==> src/rtl/interval_meter_pkg.sv <==
// Shared definitions for the interval meter: FSM state encoding.
// Guarded so repeated inclusion in a file list is harmless.
`ifndef INTERVAL_METER_PKG_SV
`define INTERVAL_METER_PKG_SV
package interval_meter_pkg;

  typedef enum logic [1:0] {
    IDLE = 2'd0,
    RUN  = 2'd1,
    DONE = 2'd2
  } state_e;

endpackage
`endif

==> src/rtl/interval_meter_countup.sv <==
// Edge counter with synchronous clear and enable. INTERVAL_METER_OVF_EN adds
// saturation at all-ones and exposes the saturated flag.
module countup #(
  parameter int W = 8
) (
  input  logic         clock,
  input  logic         reset,
  input  logic         clr,
  input  logic         en,
  output logic [W-1:0] nxt
`ifdef INTERVAL_METER_OVF_EN
  ,
  output logic         sat
`endif
);

  logic [W-1:0] count_q, count_d;

  // nxt is the count one edge later; shared by the increment and by the
  // top-level result capture so there is a single adder.
`ifdef INTERVAL_METER_OVF_EN
  assign sat = (count_q == {W{1'b1}});
  assign nxt = sat ? count_q : count_q + 1'b1;
`else
  assign nxt = count_q + 1'b1;
`endif

  always_comb begin
    count_d = count_q;
    if (clr)     count_d = '0;
    else if (en) count_d = nxt;
  end

  always_ff @(posedge clock or negedge reset) begin
    if (!reset) count_q <= '0;
    else        count_q <= count_d;
  end

endmodule

==> src/rtl/interval_meter.sv <==
// Measures edges from a start event to a stop event and holds the result
// until taken. INTERVAL_METER_OVF_EN enables saturation and the over port.
module interval_meter
  import interval_meter_pkg::*;
#(
  parameter int W = 8
) (
  input  logic         clock,
  input  logic         reset,
  input  logic         start,
  input  logic         stop,
  input  logic         get,
  output logic [W-1:0] value,
  output logic         full,
  output logic         busy
`ifdef INTERVAL_METER_OVF_EN
  ,
  output logic         over
`endif
);

  state_e       state_q, state_d;
  logic [W-1:0] value_q, value_d;
  logic         full_q, full_d;
  logic         busy_q, busy_d;
  logic         cnt_clr, cnt_en;
  logic [W-1:0] cnt_nxt;
`ifdef INTERVAL_METER_OVF_EN
  logic         cnt_sat;
  logic         over_q, over_d;
`endif

  countup #(.W(W)) u_cnt (
    .clock (clock),
    .reset (reset),
    .clr   (cnt_clr),
    .en    (cnt_en),
    .nxt   (cnt_nxt)
`ifdef INTERVAL_METER_OVF_EN
    ,
    .sat   (cnt_sat)
`endif
  );

  always_comb begin
    state_d = state_q;
    value_d = value_q;
    cnt_clr = 1'b0;
    cnt_en  = 1'b0;
`ifdef INTERVAL_METER_OVF_EN
    over_d  = over_q;
`endif
    case (state_q)
      IDLE: begin
        if (start) begin
          cnt_clr = 1'b1;
          state_d = RUN;
        end
      end
      RUN: begin
        // stop has priority over a simultaneous restart
        if (stop) begin
          value_d = cnt_nxt;
`ifdef INTERVAL_METER_OVF_EN
          over_d  = cnt_sat;
`endif
          state_d = DONE;
        end else if (start) begin
          cnt_clr = 1'b1;
        end else begin
          cnt_en = 1'b1;
        end
      end
      DONE: begin
        if (get) begin
          if (start) begin
            cnt_clr = 1'b1;
            state_d = RUN;
          end else begin
            state_d = IDLE;
          end
        end
      end
      default: state_d = IDLE;
    endcase
    busy_d = (state_d == RUN);
    full_d = (state_d == DONE);
  end

  always_ff @(posedge clock or negedge reset) begin
    if (!reset) begin
      state_q <= IDLE;
      value_q <= '0;
      full_q  <= 1'b0;
      busy_q  <= 1'b0;
`ifdef INTERVAL_METER_OVF_EN
      over_q  <= 1'b0;
`endif
    end else begin
      state_q <= state_d;
      value_q <= value_d;
      full_q  <= full_d;
      busy_q  <= busy_d;
`ifdef INTERVAL_METER_OVF_EN
      over_q  <= over_d;
`endif
    end
  end

  assign value = value_q;
  assign full  = full_q;
  assign busy  = busy_q;
`ifdef INTERVAL_METER_OVF_EN
  assign over  = over_q;
`endif

endmodule
==> config.mk <==
export PLATFORM = asap7
export DESIGN_NAME = interval_meter
export DESIGN_NICKNAME = d
export VERILOG_FILES = /design/src/rtl/interval_meter_pkg.sv /design/src/rtl/interval_meter_countup.sv /design/src/rtl/interval_meter.sv
export SDC_FILE = /design/constraint.sdc
export NUM_CORES = 1
export LEC_CHECK = 0
export BUFFER_PORTS_ARGS = -buffer_cell BUFx4_ASAP7_75t_R
export CORE_AREA = 1.2 1.2 7.5 7.7
export CORNER = WC
export CTS_CLUSTER_DIAMETER = 30
export DETAILED_ROUTE_END_ITERATION = 12
export DIE_AREA = 0 0 8.7 8.9
export PLACE_DENSITY = 0.55
export SETUP_SLACK_MARGIN = 20.0
export SLEW_MARGIN = 25
export SYNTH_ARGS = -nofsm -noshare
export SYNTH_HDL_FRONTEND = slang
export SYNTH_SLANG_ARGS = --single-unit
==> constraint.sdc <==
# times in ps, capacitances in fF
create_clock -name clock -period 530 [get_ports clock]
set_input_delay 26.5 -clock clock [delete_from_list [all_inputs] [get_ports clock]]
set_output_delay 26.5 -clock clock [all_outputs]
set_load 2 [all_outputs]
# After elaboration in Yosys (flattened, before gate mapping)
# Index checks and enable logic that the tools add are counted.
# word_totals
regBits	20
latch_bits	0
ram_bits	0
rom_bits	0
output_inout_bits	10
word_cells	27
mem_count	0
# op_classes
n_addsub	1
multipliers	0
div_mod_pow	0
n_lt_le_gt_ge	0
n_eq_ne	4
n_shift	0
n_mux	14
n_bitwise	0
reduce_logical	3
# op_table
op	count
$mux W8	2
$add A8 B1 Y8 const B	1
$mux W1	7
$mux W2	3
$pmux W2 S3	1
$eq A2 B1 Y1 const B	2
$eq A2 B2 Y1 const B	2
$pmux W1 S3	1
$logic_not A2 Y1	1
$reduce_and A2 Y1	1
$reduce_bool A2 Y1	1

# Longest topological paths before layout
# Gate-level depths: netlist of run 1.
# depth
depth_word	5
depth_mapped	7

# Cells and area by module
# A second synthesis of run 1 with hierarchy kept.
# unflattened
cells_unflattened	113
area_unflattened_um2	16.198
# by_module_without_submodules
mod	instances	cells_each	area_per_inst_um2	seq_area_each_um2
countup	1	57	8.427	3.033
interval_meter	1	56	7.771	3.791

# Worst setup path after synthesis of run 1
# Ideal clock, no wire load.
# synth_timing
kind	flip-flop to flip-flop
startpoint	reg u_cnt.count_q[1]
endpoint	reg u_cnt.count_q[7]
setup_ps	39.4
arrival_time_ps	337.2
slack_ps	153.4
path_stages_with_launch	7
n_path_buf	2
period_less_slack_ps	376.6
path_cell_list	DFFASRHQNx1 BUFx6f OR5x1 BUFx6f OR3x1 OR3x1 OAI21x1
# synth_via
elab_chain_len	3
# synth_lines
item	line	rtl
from (decl)	interval_meter_countup.sv:17	logic [W-1:0] count_q, count_d;
from (signal assigned)	interval_meter_countup.sv:36	else count_q <= count_d;
$add A8 B1 Y8	interval_meter_countup.sv:25	assign nxt = count_q + 1'b1;
$mux W8	interval_meter_countup.sv:31	else if (en) count_d = nxt;
$mux W8	interval_meter_countup.sv:30	if (clr) count_d = '0;
# No other way between the ends. The select of a mux whose other input is x is not followed.
# A chain may end at the register's enable or synchronous reset.

# Worst setup path after layout of run 1
# Ends and elaborated chain as after synthesis.

==> summary.md, run 1 <==
| Metric | Value |
|---|---|
| Largest net degree at the start of global routing | `19` |
| MaxCap Viol Count | `0` |
| CTS resizes | `0` |
| Syn Std Cell Area | `14.7 sq um` |
| Worst setup path endpoint | `u_cnt.count_q[7]` |
| Root Driver | `BUFx2` |
| Pre-CTS setup slack | `128 ps` |
| Fmax | `2.45 GHz` |
| Routed WL per cell | `1.44 um` |
| RSZ-0062 raised after global routing | `false` |
| Post-DP HPWL | `between 150 and 200 um` |
| Leakage Power | `179 nW` |
| CP Launch Type | `flop` |
| Final Cycle Share | `0.769` |
| Seq pwr share | `0.412` |
| WS Path Type | `reg -> reg` |
| CP Capture Type | `flop` |
| Hold Path Class | `in -> reg` |
| Setup_tns | `0 ps` |
| Critical path required time | `565 ps` |
| Layout Nets | `141` |
| Multi-input logic area | `5.83 sq um` |
| M2 wire length | `107 um` |
| Reg clk slew, reported paths | `47 ps` |
| Switching power | `0.0396 mW` |
| R2r worst-path depth | `4` |
| Postcts setup bufs | `0` |
| Final setup viols | `0` |
| Area growth, synth to finish | `20.5%` |
| DP Area | `17.2 sq um` |
| Async S/R FF share, synth | `1.00` |
| Critical Path Start | `u_cnt.count_q[1]` |
| Clock Sinks | `18` |
| Vias in the first global route | `970` |
| Port Buf Inserts | `14` |
| Status | `finished, final reports clean` |
| Leading post-synthesis cells by cell area | `DFFASRHQNx1 47%, OAI21x1 6.4%, INVx1 6.0%` |
| M3 WL | `130 um` |
| Deepest clock path buffer count | `2` |
| Placed Instances | `between 150 and 200` |
| Peak VDD IR | `around 0.0013 V` |
| DRC | `0` |
| Yosys top cell by area | `DFFASRHQNx1` |
| Clock latency on the worst-skew pair | `66 ps` |
| GPL Wtd Cong | `roughly 0.5` |
| Post-synth top area share | `0.466` |
| M4 WL | `15 um` |
| Hold Buf Count CTS | `3` |
| Via Count | `986` |
| Top cells by count, synth | `20 x INVx1, 18 x DFFASRHQNx1, 8 x OAI21x1` |
| Die X | `8.70 um` |
| Drt pass-1 iters | `2` |
| Final WL | `around 260 um` |
| Worst Slack Setup Final | `123 ps` |
| Final hold vios | `0` |
| Reg-to-reg startpoint | `u_cnt.count_q[1]` |
| Fill cells | `slightly above 200` |
| Total die area | `around 77 sq um` |
| Rel. slew slack | `0.566` |
| GRT Util Overall | `0.0447` |
| Final Skew | `around 5.8 ps` |
| Clock H-tree levels | `1` |
| Post-route minimum period | `407 ps` |
| Proportion of layout cells with a drive suffix above 1 | `0.291` |
| Die height | `slightly below 9 um` |
| Finished Core Util | `0.458` |
| Yosys cell types | `30` |
| Pint | `about 0.063 mW` |
| Dominant cell by count in the synthesized netlist | `INVx1` |
| First-pass GRT wire length | `438 um` |
| CORE AREA | `38.6 sq um` |
| Mapped Cells | `105` |
| Grt ovf | `0` |
| Max-slew violations | `0` |
| CTS Buf Count | `3` |
| Starting Density | `0.380` |
| Synth warn | `1` |
| Via-to-Cell Ratio | `5.48` |
| Crit Path Max Fanout | `8` |
| WP data arrival | `443 ps` |
| Clock network power share | `0.134` |
| Synthesized flop and latch total | `18` |
| Pwr/cell area | `5840 nW/um^2` |
| Comb power frac | `0.454` |
| CTS tree | `built` |
| Slew of the pin with the lowest slew margin | `roughly 140 ps` |
| R2R Path End | `u_cnt.count_q[7]` |
| Reg area | `6.82 sq um` |
| Post-route cell area | `17.7 sq um` |
| Average footprint of a synthesized cell | `roughly 0.14 sq um` |
| Final ANT Viol Nets | `0` |
| Ys flop type | `DFFASRHQNx1` |
| Top Metal Used | `M5` |
| 1st-iter DRT viols | `22` |
| Flop-to-flop setup slack | `123 ps` |
| Diodes inserted | `0` |
| I/O pins | `15` |
| Sequential share of the synthesized area | `0.466` |
| Non-Filler Instances | `180` |
| Sw Ratio | `0.384` |
| Row cnt | `23` |
[state kept, by name, indices dropped and copies added (netlist names)]
register / cells
busy: 1
full: 1
value: 8
u_cnt.count_q: 8
[metal layers]
| layer | up-vias | track usage |
|---|---|---|
| M4 | 7 | 0.0147 |
| M2 | 566 | 0.0976 |
| M1 | 378 | - |
| M6 | 0 | 0 |
| M5 | 0 | 0.0185 |
| M7 | - | 0 |
| M3 | 35 | 0.0873 |
[per-stage QoR]
| step | power, mW | hold WS [ps] |
|---|---|---|
| 5_1_grt | 0.108 | 13.1 |
| 3_5_place_dp | 0.0902 | 44.2 |
| 4_1_cts | 0.104 | 14.1 |
| 6_report | 0.103 | 17.4 |
| 3_3_place_gp | 0.0897 | 43.6 |
| 2_1_floorplan | 0.0784 | -1.75 |
[layout make-up]
type | instances | share of cell area
sequential | 18 | 0.386
multi-input combinational | 56 | 0.330
timing repair buffer | 18 | 0.0974
tap | 46 | 0.0760
inverter | 21 | 0.0528
tie | 18 | 0.0446
clock buffer | 3 | 0.0124
[critical path: stages (launching register included)]
cell and delay, ps:
DFFASRHQNx1 139, OR5x1 113, OR3x1 59, OR3x1 52, OAI21x1 14
[logic make-up (layout without fill, tap and decap cells)]
kind of cell,count (synthesis),after routing,synth area share
buffers and inverters,30,42,0.133
and+or+nand+nor,27,27,0.176
other,1,18,0.00299
AOI/OAI and AO/OA,27,27,0.199
xor gates and xnor gates,2,2,0.0229
DFF,18,18,0.466
[power groups by stage]
stage / Sequential, mW / Combinational [mW] / Clock, mW
after global placement: 0.0431 / 0.0465 / 0
after global routing: 0.0433 / 0.0497 / 0.0153
after CTS: 0.0425 / 0.0473 / 0.0145
after detailed placement: 0.0434 / 0.0468 / 0
final: 0.0425 / 0.0468 / 0.0138
after floorplan: 0.0412 / 0.0372 / 0
[how the worst min path moves through the flow]
stage          startpoint          endpoint  slack (ps)  cells after the start
5_1_grt             start  u_cnt.count_q[3]          13                      3
3_5_place_dp        reset          value[3]          44                      1
6_report            start  u_cnt.count_q[2]          17                      3
2_1_floorplan       reset              busy          -2                      0
4_1_cts              stop  u_cnt.count_q[4]          14                      3
3_3_place_gp        reset          value[3]          44                      1
[placed cells by master (no fill, tap or decap), types with 2 or more instances in the layout]
master,count
TIEHIx1,18
AO32x1,2
BUFx2,7
AND4x1,2
OR4x2,3
OAI21x1,8
OR3x1,3
AND3x1,4
BUFx4,14
NOR2x1,5
DFFASRHQNx1,18
OR2x2,2
AND2x2,3
OA21x2,7
INVx1,20
NAND2x1,3
AO21x1,6
Power figures use the tool's default switching activity.
==> run 2, diff against run 1 <==
==> constraint.sdc (replaced) <==
# times in ps, capacitances in fF
create_clock -name clock -period 380 [get_ports clock]
set_input_delay 19 -clock clock [delete_from_list [all_inputs] [get_ports clock]]
set_output_delay 19 -clock clock [all_outputs]
set_load 2 [all_outputs]
==> run 2 against run 1 <==
Against the previous run: highest routed layer unchanged; worst setup slack lost 100 ps; flip-flop and latch count is the same; register-to-register slack lost 100 ps; first-iteration DRC count shrank 77%; critical endpoint is now value[7]; critical path type unchanged; combinational power grew 51%; routed wire length shrank 1.2%; power grew 42%.
==> summary.md, run 2 (synthesized netlist as in run 1, its figures left out) <==
| Metric | Value |
|---|---|
| Status | `finished, final reports clean (unchanged)` |
| Pre-CTS setup slack | `12.9 ps (was 128 ps)` |
| Total die area | `77.4 sq um (unchanged)` |
| Grt ovf | `0 (unchanged)` |
| Die X | `8.70 um (unchanged)` |
| CORE AREA | `38.6 sq um (unchanged)` |
| RSZ-0062 raised after global routing | `true (was false)` |
| Setup_tns | `0 ps (unchanged)` |
| Final hold vios | `0 (unchanged)` |
| Hold Path Class | `in -> reg (unchanged)` |
| Vias in the first global route | `945 (was 970)` |
| Pwr/cell area | `8060 nW/um^2 (was 5840 nW/um^2)` |
| Slew of the pin with the lowest slew margin | `123 ps (was 139 ps)` |
| Largest net degree at the start of global routing | `19 (unchanged)` |
| Most frequent cells in the layout | `20 x INVx1, 18 x DFFASRHQNx1, 18 x TIEHIx1 (unchanged)` |
| Final ANT Viol Nets | `0 (unchanged)` |
| Drt pass-1 iters | `2 (unchanged)` |
| Via Count | `971 (was 986)` |
| Reg clk slew, reported paths | `48 ps (was 47 ps)` |
| 1st-iter DRT viols | `5 (was 22)` |
| Top Metal Used | `M5 (unchanged)` |
| Pint | `0.0905 mW (was 0.0633 mW)` |
| Final setup viols | `0 (unchanged)` |
| Via-to-Cell Ratio | `5.19 (was 5.48)` |
| Finished Core Util | `0.472 (was 0.458)` |
| Fmax | `2.79 GHz (was 2.45 GHz)` |
| Post-route cell area | `18.2 sq um (was 17.7 sq um)` |
| Proportion of layout cells with a drive suffix above 1 | `0.333 (was 0.291)` |
| Sw Ratio | `0.382 (was 0.384)` |
| DP Area | `17.7 sq um (was 17.2 sq um)` |
| Seq pwr share | `0.384 (was 0.412)` |
| Crit Path Max Fanout | `4 (was 8)` |
| Clock latency on the worst-skew pair | `66 ps (about the same)` |
| Leakage Power | `191 nW (was 179 nW)` |
| MaxCap Viol Count | `0 (unchanged)` |
| Max-slew violations | `0 (unchanged)` |
| Diodes inserted | `0 (unchanged)` |
| M4 WL | `17 um (was 15 um)` |
| Switching power | `0.0559 mW (was 0.0396 mW)` |
| Final WL | `256 um (was 259 um)` |
| Peak VDD IR | `0.00177 V (was 0.00126 V)` |
| WP data arrival | `399 ps (was 443 ps)` |
| Row cnt | `23 (unchanged)` |
| First-pass GRT wire length | `434 um (was 438 um)` |
| CP Launch Type | `flop (unchanged)` |
| Power consumption | `0.147 mW (was 0.103 mW)` |
| Rel. slew slack | `0.616 (was 0.566)` |
| WS Path Type | `reg -> reg (unchanged)` |
| DRC | `0 (unchanged)` |
| CTS Buf Count | `3 (unchanged)` |
| Root Driver | `BUFx2 (unchanged)` |
| Worst Slack Setup Final | `21.9 ps (was 123 ps)` |
| M2 wire length | `106 um (was 107 um)` |
| Clock H-tree levels | `1 (unchanged)` |
| CP Capture Type | `flop (unchanged)` |
| Critical path required time | `421 ps (was 565 ps)` |
| Deepest clock path buffer count | `2 (unchanged)` |
| GRT Util Overall | `0.0444 (was 0.0447)` |
| Port Buf Inserts | `14 (unchanged)` |
| Comb power frac | `0.484 (was 0.454)` |
| Clock Sinks | `18 (unchanged)` |
| GPL Wtd Cong | `0.490 (was 0.487)` |
| Final Cycle Share | `0.942 (was 0.769)` |
| I/O pins | `15 (unchanged)` |
| Routed WL per cell | `1.37 um (was 1.44 um)` |
| M3 WL | `127 um (was 130 um)` |
| Clock network power share | `0.132 (was 0.134)` |
| Area growth, synth to finish | `24.2% (was 20.5%)` |
| Post-route minimum period | `358 ps (was 407 ps)` |
| Layout Nets | `148 (was 141)` |
| Starting Density | `0.380 (unchanged)` |
| CTS tree | `built (unchanged)` |
| Post-DP HPWL | `194 um (was 189 um)` |
| Die height | `8.90 um (unchanged)` |
| Final Skew | `5.65 ps (was 5.78 ps)` |
| Most common cell after layout, fill and taps aside | `INVx1 (unchanged)` |
run 2: worst max-delay path, stage by stage, from the launching register on:
cell         delay [ps]
DFFASRHQNx1         100
OR5x1                90
BUFx3                40
NOR3x1               30
XNOR2x1              41
AO21x1               33
run 2: power by group through the flow:
| stage | Combinational (mW) | Sequential [mW] | Clock [mW] |
|---|---|---|---|
| after floorplan | 0.0519 | 0.0574 | 0 |
| after global placement | 0.0708 | 0.0574 | 0 |
| after detailed placement | 0.0711 | 0.0574 | 0 |
| after CTS | 0.0719 | 0.0563 | 0.0200 |
| after global routing | 0.0754 | 0.0570 | 0.0215 |
| final | 0.0709 | 0.0562 | 0.0194 |
run 2: final cells by class:
type,instances,area (sq um)
repair buffers,25,2.25
multi-input cells,56,5.85
fillers,217,20.4
well taps,46,1.34
flip-flops and latches,18,6.82
tie cells,18,0.787
inverters,21,0.933
clock buffers,3,0.219
run 2: final timing paths:
kind / from / end / slack [ps] / cells after the start
hold / removal: start / u_cnt.count_q[1] / 8 / 3
max in group asynchronous: reset / full / 329 / 3
setup / recovery: u_cnt.count_q[3] / value[7] / 22 / 5
hold reg to reg: value[1] / value[1] / 83 / 1
min in group asynchronous: reset / value[4] / 13 / 3
setup reg to reg: u_cnt.count_q[3] / value[7] / 22 / 5
run 2: timing repair:
item | CTS | global route
hold buffers | 3 | 0
setup buffers | 0 | 1
gates cloned | 0 | 0
hold endpoints to repair | 19 | 0
resized for setup | 1 | 0
pin swaps | 0 | 1
endpoints found under the setup margin | 2 | 4
run 2: stage by stage:
step | cells | hold WS [ps]
5_1_grt | 187 | 5.34
3_3_place_gp | 180 | 36.3
2_1_floorplan | 122 | -9.25
6_report | 187 | 8.03
4_1_cts | 186 | 7.11
3_5_place_dp | 180 | 36.6
run 2: routing by layer:
metal,vias up,global-route usage
M1,392,-
M2,532,0.0906
M3,39,0.0935
M4,8,0.0152
M5,0,0.0162
M6,0,0
M7,-,0
